==> src/rtl/serdes_word_aligner.sv <==
// -----------------------------------------------------------------------------
// serdes_word_aligner
//
// Receive front end for an 8b/10b link. It shifts in one line bit per enabled
// clock, hunts for the K28.5 comma (either running disparity) to find the
// 10-bit symbol boundary, and then emits aligned symbols to the decoder. The
// decoder's invalid-symbol flag comes back on err_in. ERR_MAX consecutive
// flagged symbols drop lock and restart the hunt.
//
// Ports
//   clk         rising-edge clock, one serial bit per enabled cycle
//   rst         asynchronous, active-low reset
//   enb         bit enable; 0 stalls everything and suppresses all pulses
//   serial_in   line bit; the first bit of a symbol lands in data10_out[9]
//   err_in      decoder invalid flag, one cycle after the decoder sees a word
//   data10_out  aligned 10-bit symbol (to decoder data10_in)
//   valid_out   pulse: data10_out was updated this cycle
//   comma_det   pulse: the word just emitted is a comma
//   realign     pulse: a comma moved the boundary while locked
//   locked      high while symbol alignment is established
// -----------------------------------------------------------------------------
module serdes_word_aligner #(
  parameter int unsigned ERR_MAX = 4,
  parameter logic [9:0]  COMMA_P = 10'b0011111010,
  parameter logic [9:0]  COMMA_N = 10'b1100000101
) (
  input  logic       clk,
  input  logic       rst,
  input  logic       enb,
  input  logic       serial_in,
  input  logic       err_in,
  output logic [9:0] data10_out,
  output logic       valid_out,
  output logic       comma_det,
  output logic       realign,
  output logic       locked
);

  typedef enum logic {
    HUNT = 1'b0,
    SYNC = 1'b1
  } state_t;

  localparam logic [3:0] ERR_MAX_C  = 4'(ERR_MAX);
  localparam logic [3:0] LAST_BIT   = 4'd9;

  state_t     state_q,   state_d;
  logic [8:0] sr_q,      sr_d;
  logic [3:0] bit_cnt_q, bit_cnt_d;
  logic [3:0] err_cnt_q, err_cnt_d;
  logic [9:0] data_q,    data_d;
  logic       valid_q,   valid_d;
  logic       comma_q,   comma_d;
  logic       realign_q, realign_d;
  logic       err_win_q, err_win_d;

  // Candidate symbol including the bit being sampled on this edge; every
  // comparison looks at it so a word is registered on its 10th-bit edge.
  logic [9:0] nxt;
  logic       is_comma;
  logic       at_boundary;
  logic       err_sample;
  logic [3:0] err_inc;
  logic       err_trip;

  assign nxt         = {sr_q, serial_in};
  assign is_comma    = (nxt == COMMA_P) || (nxt == COMMA_N);
  assign at_boundary = (bit_cnt_q == LAST_BIT);

  // The decoder registers the word for one cycle, so its verdict on a word is
  // on err_in during the cycle after valid_out. err_win_q marks that cycle.
  assign err_sample  = err_win_q && enb && (state_q == SYNC);
  assign err_inc     = (err_cnt_q == 4'hF) ? 4'hF : err_cnt_q + 4'd1;
  // A comma on the same edge wins over an error count.
  assign err_trip    = err_sample && err_in && !is_comma && (err_inc == ERR_MAX_C);

  // ---------------------------------------------------------------------------
  // State register
  // ---------------------------------------------------------------------------
  // NOTE: every flop here has a defined reset value, so a partial symbol and
  // any pending error window are discarded the instant rst falls.
  always_ff @(posedge clk or negedge rst) begin
    if (!rst) begin
      state_q   <= HUNT;
      sr_q      <= '0;
      bit_cnt_q <= '0;
      err_cnt_q <= '0;
      data_q    <= '0;
      valid_q   <= 1'b0;
      comma_q   <= 1'b0;
      realign_q <= 1'b0;
      err_win_q <= 1'b0;
    end else begin
      // NOTE: non-blocking assignments so every flop samples pre-edge values.
      state_q   <= state_d;
      sr_q      <= sr_d;
      bit_cnt_q <= bit_cnt_d;
      err_cnt_q <= err_cnt_d;
      data_q    <= data_d;
      valid_q   <= valid_d;
      comma_q   <= comma_d;
      realign_q <= realign_d;
      err_win_q <= err_win_d;
    end
  end

  // ---------------------------------------------------------------------------
  // Next-state logic
  // ---------------------------------------------------------------------------
  always_comb begin
    state_d = state_q;
    if (enb) begin
      unique case (state_q)
        HUNT: if (is_comma) state_d = SYNC;
        SYNC: if (err_trip) state_d = HUNT;
      endcase
    end
  end

  // ---------------------------------------------------------------------------
  // Datapath and output logic
  // ---------------------------------------------------------------------------
  always_comb begin
    // NOTE: defaults first (hold or idle) so no path leaves a signal unassigned
    // and no latch is inferred.
    sr_d      = sr_q;
    bit_cnt_d = bit_cnt_q;
    err_cnt_d = err_cnt_q;
    data_d    = data_q;
    valid_d   = 1'b0;
    comma_d   = 1'b0;
    realign_d = 1'b0;
    err_win_d = valid_q;

    if (enb) begin
      sr_d = nxt[8:0];
      unique case (state_q)
        HUNT: begin
          if (is_comma) begin
            data_d    = nxt;
            valid_d   = 1'b1;
            comma_d   = 1'b1;
            bit_cnt_d = '0;
            err_cnt_d = '0;
          end
        end
        SYNC: begin
          if (is_comma) begin
            // A comma always defines the boundary; off-boundary means slip.
            data_d    = nxt;
            valid_d   = 1'b1;
            comma_d   = 1'b1;
            realign_d = !at_boundary;
            bit_cnt_d = '0;
            err_cnt_d = '0;
          end else begin
            if (at_boundary) begin
              data_d    = nxt;
              valid_d   = 1'b1;
              bit_cnt_d = '0;
            end else begin
              bit_cnt_d = bit_cnt_q + 4'd1;
            end
            if (err_sample) begin
              if (!err_in) begin
                err_cnt_d = '0;
              end else if (err_trip) begin
                // Lock lost: a word emitted on this same edge still goes out.
                err_cnt_d = '0;
                bit_cnt_d = '0;
              end else begin
                err_cnt_d = err_inc;
              end
            end
          end
        end
      endcase
    end
  end

  assign data10_out = data_q;
  assign valid_out  = valid_q;
  assign comma_det  = comma_q;
  assign realign    = realign_q;
  assign locked     = (state_q == SYNC);

endmodule

==> config.mk <==
export PLATFORM = asap7
export DESIGN_NAME = serdes_word_aligner
export DESIGN_NICKNAME = d
export VERILOG_FILES = /design/src/rtl/serdes_word_aligner.sv
export SDC_FILE = /design/constraint.sdc
export NUM_CORES = 1
export LEC_CHECK = 0
export BUFFER_PORTS_ARGS = -buffer_cell BUFx3_ASAP7_75t_R
export CORE_UTILIZATION = 58
export CORNER = TC
export CTS_CLUSTER_SIZE = 30
export DETAILED_ROUTE_END_ITERATION = 6
export PLACE_DENSITY = 0.84
export SLEW_MARGIN = 40
export SYNTH_ARGS = -nofsm -noshare
export SYNTH_HDL_FRONTEND = slang
export SYNTH_SLANG_ARGS = --single-unit
export TNS_END_PERCENT = 5
==> constraint.sdc <==
# times in ps, capacitances in fF
create_clock -name clk -period 290 [get_ports clk]
set_input_delay 29 -clock clk [delete_from_list [all_inputs] [get_ports clk]]
set_output_delay 29 -clock clk [all_outputs]
set_load 2 [all_outputs]
==> metrics, run 1 <==
status=finished, final reports clean; startpoint class of the critical path=flop; H-tree depth=2; Routed WL=457 um; starting density of the core=0.612; DP Area=28.8 um2; clock skew=4.68 ps; DRC viols=0; PnR worst setup slack=19.2 ps; Gate Count Post-Synth=169; CTS tree=done; share of layout cells above drive strength 1=0.300; final instance area=30.2 um2; Hold Path Class=input pin to flop; WP data required=323 ps; Netlist cell types=28; setup TNS=0 ps; Synth top area share=0.493; worst slew pin tran=94.0 ps; asr flop ratio synth=1.00; Synth Flop Type=DFFASRHQNx1; critical path, cell by cell=INVx1 > AND4x1 > NAND2x1 > OA211x2 > AOI21x1; CTS Buf Count=5; Congestion Overflow GR=0; Root Buffer=BUFx2; Max Freq=3690 MHz; global-route wire length before repair=724 um; DR WL/cell=1.66 um; Global Route Usage Sum=0.0828; # port buffers=18; Die Span Y=8.51 um; DR vias=1781; slowest stage delay, CP=80 ps; largest net degree at the start of global routing=33; Final Cycle Share=0.934; Final setup viols=0; RSZ-0062 raised after global routing=no; Max-Cap Viols=0; worst min-delay path startpoint=serial_in; Final Net Count=234; P_leak=21.4 nW; register area share after synthesis=0.493; worst r2r src=bit_cnt_q[3]; Worst-path clk slew=32 ps; Avg Vias per Cell=6.45; pwr/cell area=17500 mW/mm2; synth top area cells=DFFASRHQNx1, AOI21x1, OA211x2; critical path class=flop to flop; Syn Area/Cell=0.146 um2; Max clock buf depth=2; critical path's slowest cell=DFFASRHQNx1; DRT iter0 DRCs=37; Worst setup startpoint=bit_cnt_q[3]; Area Overhead vs Synth=22.6%; relative slew slack=0.706; Routed Antenna Nets=0; Clk Latency, worst-skew pair=52 ps; DP Worst Slack=10.4 ps; vias in the first global route=1649; Post-Syn Area=24.6 um2; DR pass1 iterations=2; fin crit period=271 ps; IO Count=19; Worst EP arrival=303 ps; Critical Path Fanout Max=11; maximum VDD drop=6.09 mV; # rows=23; Fin. Hold Viols=0; yosys warns=1; Yosys reg bits=32; cell accounting for the most synthesized area=DFFASRHQNx1; Final Slew Violations=0; Buf+Inv Stages, Crit Path=1; CTS sink cnt=32; GPL Wtd Cong=0.522; crit path capture type=flop; die width=8.51 um; # diodes=0; CP delay by family, top=simple AND/OR/NAND/NOR gates; Core Box Area=40.2 um2; Post-DP HPWL=331 um; Total Die Area=72.5 um2
## power by group
part           switching [mW]  total, mW  internal, mW
clock                  0.0451      0.103        0.0577
combinational          0.0991      0.205         0.106
sequential             0.0390      0.219         0.180
total                   0.183      0.527         0.344
## kinds of logic (layout without fill, tap and decap cells)
| logic type | Yosys count | in the layout | synth area share |
|---|---|---|---|
| AOI/OAI and AO/OA | 54 | 54 | 0.251 |
| and+or+nand+nor | 45 | 45 | 0.172 |
| buffers and inverters | 37 | 67 | 0.0818 |
| DFF | 32 | 32 | 0.493 |
| other | 1 | 32 | 0.00178 |
## synthesized netlist by cell type, types with 2 or more instances
cell type,n
AND4x1,5
OR4x1,2
AND3x1,7
OR3x1,5
OA21x2,8
AOI21x1,15
AOI211x1,2
OA211x2,12
NOR2x1,4
AO21x1,10
BUFx2,5
OAI21x1,3
AOI22x1,2
NAND2x1,10
INVx1,28
DFFASRHQNx1,32
NOR3x1,2
AND2x2,7
## timing repair
| item | 4_1_cts | 5_1_grt |
|---|---|---|
| endpoints found under the hold margin | 33 | 21 |
| resized for setup | 0 | 0 |
| setup endpoints to repair | 0 | 9 |
| setup buffers | 0 | 2 |
| hold buffers | 2 | 1 |
## tightest hold or removal path: cells and delay by family
| family | cells | cell delay (ps) |
|---|---|---|
| AOI/OAI and AO/OA | 1 | 21 |
| buffers and inverters | 2 | 33 |
## per-stage QoR
| stage | utilization | power, mW | std cells | hold slack, ps |
|---|---|---|---|---|
| 3_3_place_gp | 0.715 | 0.421 | 263 | 44.1 |
| 6_report | 0.750 | 0.527 | 276 | 12.6 |
| 2_1_floorplan | - | 0.371 | 200 | 7.84 |
| 3_5_place_dp | 0.715 | 0.426 | 263 | 45.3 |
| 5_1_grt | 0.750 | 0.543 | 276 | 11.1 |
| 4_1_cts | 0.742 | 0.526 | 273 | 0.0625 |
## layer usage
layer / wire [um] / track usage / part of all wire / vias up
M7: 0 / 0 / 0 / -
M6: 0 / 0 / 0 / 0
M5: 13 / 0.0331 / 0.028 / 0
M4: 34 / 0.0208 / 0.074 / 17
M3: 263 / 0.189 / 0.58 / 123
M2: 145 / 0.159 / 0.32 / 979
M1: - / - / - / 662
## placed cells by master (no fill, tap or decap), drive strengths merged
master     count
BUF           38
DFFASRHQN     32
TIEHI         32
INV           29
AOI21         15
OA211         12
NAND2         10
AO21          10
OA21           8
AND3           7
AND2           7
AND4           6
OR3            5
NOR2           4
OAI21          3
OR4            2
NOR3           2
AOI22          2
AOI211         2
AO22           1
OR2            1
AOI221         1
OR5            1
## layout make-up
type,instances,area (um2)
Clock buffer,8,0.948
Tap cell,46,1.34
Inverter,29,1.30
Fill cell,193,10.1
Sequential cell,32,12.1
Timing Repair Buffer,30,2.64
Multi-Input combinational cell,99,10.4
Tie cell,32,1.40
## sequential cells by signal (all words and copies together) (netlist names)
register,cells
locked,1
err_win_q,1
valid_out,1
comma_det,1
realign,1
data10_out,10
err_cnt_q,4
sr_q,9
bit_cnt_q,4
## path summary, 6_finish.rpt
kind / end / slack, ps / depth (start not counted)
worst max register to register: data10_out[8] / 19 / 5
worst max-delay path: data10_out[8] / 19 / 5
worst min-delay path: data10_out[0] / 13 / 3
worst min register to register: err_win_q / 48 / 1
max in group asynchronous: data10_out[2] / 248 / 3
min in group asynchronous: err_cnt_q[2] / 14 / 3
No activity file was read; power rests on OpenSTA's default activity.
==> run 2: changes to the inputs <==
--- a/config.mk
+++ b/config.mk
@@ -11,6 +11,7 @@
 export CTS_CLUSTER_SIZE = 30
 export DETAILED_ROUTE_END_ITERATION = 6
 export PLACE_DENSITY = 0.84
+export REMOVE_ABC_BUFFERS = 1
 export SLEW_MARGIN = 40
 export SYNTH_ARGS = -nofsm -noshare
 export SYNTH_HDL_FRONTEND = slang
==> run 2 against run 1 <==
Net effect: worst hold slack gained 2.8 ps; combinational power is essentially flat; non-clock buffer count is the same; critical path depth is the same; largest cell class unchanged; highest routed layer unchanged.
==> metrics, run 2 (synthesized netlist as in run 1, its figures left out) <==
status=finished, final reports clean (unchanged); Congestion Overflow GR=0 (unchanged); Final Cycle Share=0.928 (was 0.934); Area Overhead vs Synth=21.6% (was 22.6%); critical path, cell by cell=INVx1 > AND4x1 > NAND2x1 > OA211x2 > AOI21x1 (unchanged); Routed WL=436 um (was 457 um); die width=8.51 um (unchanged); most frequent cells in the layout=DFFASRHQNx1, TIEHIx1, INVx1 (unchanged); Worst path depth=5 (unchanged); maximum VDD drop=5.93 mV (was 6.09 mV); Critical Path Fanout Max=11 (unchanged); P_leak=21.0 nW (was 21.4 nW); Largest register FFs=10 (unchanged); wire length on M2=136 um (was 145 um); Global Route Usage Sum=0.0831 (was 0.0828); # diodes=0 (unchanged); starting density of the core=0.612 (unchanged); CP delay by family, top=simple AND/OR/NAND/NOR gates (unchanged); Buf+Inv Stages, Crit Path=1 (unchanged); M3 routed WL=241 um (was 263 um); # port buffers=18 (unchanged); DRT iter0 DRCs=23 (was 37); Final Net Count=234 (unchanged); Layout fillers=208 (was 193); Reg area=12.1 um2 (unchanged); fin crit period=269 ps (was 271 ps); Max-Cap Viols=0 (unchanged); CTS Buf Count=5 (unchanged); Final Slew Violations=0 (unchanged); Routed Antenna Nets=0 (unchanged); vias in the first global route=1670 (was 1649); CTS sink cnt=32 (unchanged); critical path's slowest cell=DFFASRHQNx1 (unchanged); IO Count=19 (unchanged); Core Box Area=40.2 um2 (unchanged); pwr/cell area=16700 mW/mm2 (was 17500 mW/mm2); Fin. Hold Viols=0 (unchanged); Die Span Y=8.51 um (unchanged); H-tree depth=2 (unchanged); Post-CTS Resized=0 (unchanged); Post-DP HPWL=325 um (was 331 um); GPL Wtd Cong=0.503 (was 0.522); Multi-input gate area=10.4 um2 (unchanged); CTS tree=done (unchanged); Clk Latency, worst-skew pair=51 ps (was 52 ps); Routed M4 length=43 um (was 34 um); DR pass1 iterations=3 (was 2); clock skew=4.44 ps (was 4.68 ps); Worst-path clk slew=30 ps (was 32 ps); Max Freq=3720 MHz (was 3690 MHz); largest net degree at the start of global routing=33 (unchanged); Reg2Reg Depth=5 (unchanged); Hold Path Class=input pin to async pin (was input pin to flop); DP Area=28.8 um2 (unchanged); startpoint class of the critical path=flop (unchanged); Worst EP arrival=301 ps (was 303 ps); critical path class=flop to flop (unchanged); slowest stage delay, CP=79 ps (was 80 ps); Root Buffer=BUFx2 (unchanged); relative slew slack=0.709 (was 0.706); Avg Vias per Cell=6.29 (was 6.45); PnR worst setup slack=20.9 ps (was 19.2 ps); RSZ-0062 raised after global routing=no (unchanged); DP Worst Slack=10.9 ps (was 10.4 ps); WP data required=322 ps (was 323 ps); Total Die Area=72.5 um2 (unchanged); Fin Hold WS=15.5 ps (was 12.6 ps); crit path capture type=flop (unchanged); DR WL/cell=1.58 um (was 1.66 um); worst slew pin tran=93.2 ps (was 94.0 ps); final instance area=29.9 um2 (was 30.2 um2); DRC viols=0 (unchanged); global-route wire length before repair=737 um (was 724 um); share of layout cells above drive strength 1=0.300 (unchanged); # rows=23 (unchanged); DR vias=1735 (was 1781); Max clock buf depth=2 (unchanged); Final setup viols=0 (unchanged); setup TNS=0 ps (unchanged); DR top layer=M5 (unchanged)
==> run 2: timing repair <==
item | in CTS | in global routing
endpoints found under the setup margin | 0 | 2
setup buffers | 0 | 2
endpoints found under the hold margin | 33 | 10
hold buffers | 2 | 1
==> run 2: through the flow <==
step	cells	total power, mW	utilization
after floorplan	192	0.367	-
after global placement	263	0.421	0.715
after detailed placement	263	0.426	0.715
after CTS	273	0.501	0.736
after global routing	276	0.519	0.743
final	276	0.501	0.743
==> run 2: final timing paths <==
check                        startpoint             to  slack (ps)
min in group clk                    enb        sr_q[6]          16
min                                 rst   err_cnt_q[1]          15
min reg2reg                   valid_out      err_win_q          44
max reg2reg                bit_cnt_q[3]  data10_out[8]          21
max                        bit_cnt_q[3]  data10_out[8]          21
max in group asynchronous           rst  data10_out[0]         247
==> run 2: final cells by class <==
| class | instances | share of cell area |
|---|---|---|
| tie | 32 | 0.0468 |
| timing repair buffer | 30 | 0.0882 |
| clock buffer | 8 | 0.0229 |
| inverter | 29 | 0.0434 |
| sequential | 32 | 0.405 |
| tap | 46 | 0.0448 |
| multi-input combinational | 99 | 0.348 |
==> run 2: where the power goes <==
part           switching (mW)  leakage, nW  total (mW)  internal (mW)
logic                  0.0975         14.3       0.203          0.106
registers              0.0390         5.90       0.219          0.180
clock network          0.0426        0.716      0.0783         0.0357
total                   0.179         21.0       0.501          0.322
==> run 2: routing by layer <==
layer / track usage / vias to the layer above
M7: 0 / -
M3: 0.180 / 103
M5: 0.0300 / 0
M4: 0.0310 / 21
M1: - / 662
M6: 0 / 0
M2: 0.164 / 949
==> run 2: worst reg2reg max path, stage delays in order, from the launching register on <==
cell and delay (ps):
DFFASRHQNx1 79, INVx1 22, AND4x1 47, NAND2x1 36
OA211x2 53, AOI21x1 14
==> run 3: changes to the inputs <==
--- a/config.mk
+++ b/config.mk
@@ -6,11 +6,12 @@
 export NUM_CORES = 1
 export LEC_CHECK = 0
 export BUFFER_PORTS_ARGS = -buffer_cell BUFx3_ASAP7_75t_R
-export CORE_UTILIZATION = 58
+export CORE_UTILIZATION = 60
 export CORNER = TC
+export CTS_BUF_LIST = BUFx4_ASAP7_75t_R BUFx8_ASAP7_75t_R
 export CTS_CLUSTER_SIZE = 30
 export DETAILED_ROUTE_END_ITERATION = 6
-export PLACE_DENSITY = 0.84
+export PLACE_DENSITY = 0.86
 export REMOVE_ABC_BUFFERS = 1
 export SLEW_MARGIN = 40
 export SYNTH_ARGS = -nofsm -noshare
==> run 3 against run 2 <==
Net effect: critical path type unchanged; sequential share of layout area down 0.059 points; core utilization up 1.4 points; global-route usage increased by 0.13 points; via count up 3.7%.
==> metrics, run 3 (synthesized netlist as in run 1, its figures left out) <==
Total Die Area=70.6 um2 (was 72.5 um2); CTS Buf Count=5 (unchanged); Fin. Hold Viols=0 (unchanged); share of layout cells above drive strength 1=0.300 (unchanged); CTS sink cnt=32 (unchanged); Placed Instances=263 (unchanged); Final Cycle Share=0.919 (was 0.928); WP data required=326 ps (was 322 ps); Critical Path Fanout Max=11 (unchanged); Final Net Count=234 (unchanged); Area Overhead vs Synth=21.7% (was 21.6%); Hold Path Class=input pin to async pin (unchanged); Global Route Usage Sum=0.0845 (was 0.0831); critical path class=flop to flop (unchanged); Post-CTS Resized=0 (unchanged); M2 Use GR=0.168 (was 0.164); die width=8.40 um (was 8.51 um); GPL Wtd Cong=0.515 (was 0.503); RSZ-0062 raised after global routing=no (unchanged); Worst-path clk slew=21 ps (was 30 ps); DR pass1 iterations=2 (was 3); starting density of the core=0.622 (was 0.612); Post-DP HPWL=335 um (was 325 um); crit path capture type=flop (unchanged); worst slew pin tran=83.8 ps (was 93.2 ps); Clk Latency, worst-skew pair=54 ps (was 51 ps); Largest register FFs=10 (unchanged); Root Buffer=BUFx4 (was BUFx2); P_leak=20.9 nW (was 21.0 nW); global-route wire length before repair=737 um (unchanged); pwr/cell area=17000 mW/mm2 (was 16700 mW/mm2); Core Box Area=39.6 um2 (was 40.2 um2); grt peak-use layer=M3 (unchanged); vias in the first global route=1609 (was 1670); DR vias=1800 (was 1735); Die Span Y=8.40 um (was 8.51 um); relative slew slack=0.738 (was 0.709); Max Freq=3750 MHz (was 3720 MHz); critical path's slowest cell=DFFASRHQNx1 (unchanged); fin crit period=267 ps (was 269 ps); M3 routed WL=257 um (was 241 um); Fin Hold WS=11.3 ps (was 15.5 ps); Routed M4 length=40 um (was 43 um); most frequent cells in the layout=DFFASRHQNx1, TIEHIx1, INVx1 (unchanged); DRC viols=0 (unchanged); slowest stage delay, CP=78 ps (was 79 ps); clock skew=3.35 ps (was 4.44 ps); largest net degree at the start of global routing=29 (was 33); Worst EP arrival=303 ps (was 301 ps); Congestion Overflow GR=0 (unchanged); Routed WL=455 um (was 436 um); status=finished, final reports clean (unchanged); DR WL/cell=1.65 um (was 1.58 um); IO Count=19 (unchanged); Layout fillers=177 (was 208); routing usage on M4=0.0306 (was 0.0310); fin cells=276 (unchanged); critical path, cell by cell=INVx1 > AND4x1 > NAND2x1 > OA211x2 > AOI21x1 (unchanged); Max-Cap Viols=0 (unchanged); CTS tree=done (unchanged); Avg Vias per Cell=6.52 (was 6.29); maximum VDD drop=6.08 mV (was 5.93 mV); Multi-input gate area=10.4 um2 (unchanged); DRT iter0 DRCs=67 (was 23); Reg area=12.1 um2 (unchanged); Final Slew Violations=0 (unchanged); # port buffers=18 (unchanged); Routed Antenna Nets=0 (unchanged); startpoint class of the critical path=flop (unchanged); # diodes=0 (unchanged); # rows=23 (unchanged); Max clock buf depth=2 (unchanged); H-tree depth=2 (unchanged); Final setup viols=0 (unchanged); wire length on M2=143 um (was 136 um); GRT M3 Usage=0.189 (was 0.180)
-- run 3: changes by cell type in the layout (fill, tap and decap cells not counted), sizes merged --
| cell | before | now |
|---|---|---|
| INV | 29 | 31 |
| BUF | 38 | 36 |
-- run 3: where the power goes --
part	internal, mW	switching [mW]
Combinational	0.106	0.0996
Sequential	0.181	0.0396
Clock	0.0394	0.0448
-- run 3: metal layers --
| metal | part of all wire | vias up |
|---|---|---|
| M7 | 0 | - |
| M6 | 0 | 0 |
| M5 | 0.029 | 0 |
| M4 | 0.088 | 23 |
| M3 | 0.56 | 124 |
| M2 | 0.31 | 991 |
| M1 | - | 662 |
-- run 3: through the flow --
step | power, mW | TNS, ps | area [um2] | utilization | worst slack [ps]
finish | 0.510 | 0 | 30.0 | 0.757 | 23.4
floorplan | 0.367 | -6.02 | 25.3 | - | -6.02
detailed placement | 0.427 | 0 | 28.8 | 0.727 | 11.4
global placement | 0.421 | 0 | 28.8 | 0.727 | 18.3
global route | 0.527 | 0 | 30.0 | 0.757 | 17.4
CTS | 0.510 | 0 | 29.8 | 0.754 | 7.49
-- run 3: critical path, delay by kind of cell (launching register included) --
family | cells | cell delay [ps]
AOI/OAI and AO/OA | 2 | 66
buffers and inverters | 1 | 21
DFF | 1 | 78
and+or+nand+nor | 2 | 82
-- run 3: path summary, 6_finish.rpt --
check                             start       endpoint  slack, ps  depth (start not counted)
min in group clk              serial_in  data10_out[0]         16                          3
max in group asynchronous           rst   err_cnt_q[1]        217                          4
max                        bit_cnt_q[3]  data10_out[7]         23                          5
max reg2reg                bit_cnt_q[3]  data10_out[7]         23                          5
min reg2reg                   valid_out      err_win_q         48                          1
min                                 rst   err_cnt_q[3]         11                          3
-- run 3: repair_timing --
action / 4_1_cts / 5_1_grt
hold buffers: 4 / 0
setup buffers: 0 / 1
endpoints found under the hold margin: 33 / 0
endpoints found under the setup margin: 0 / 1
-- run 3: layout make-up --
type                            count  area share
Sequential cell                    32       0.405
Multi-Input combinational cell     99       0.348
Timing Repair Buffer               30      0.0876
Tie cell                           32      0.0467
Tap cell                           46      0.0448
Inverter                           29      0.0433
Clock buffer                        6      0.0204
Clock inverter                      2     0.00438
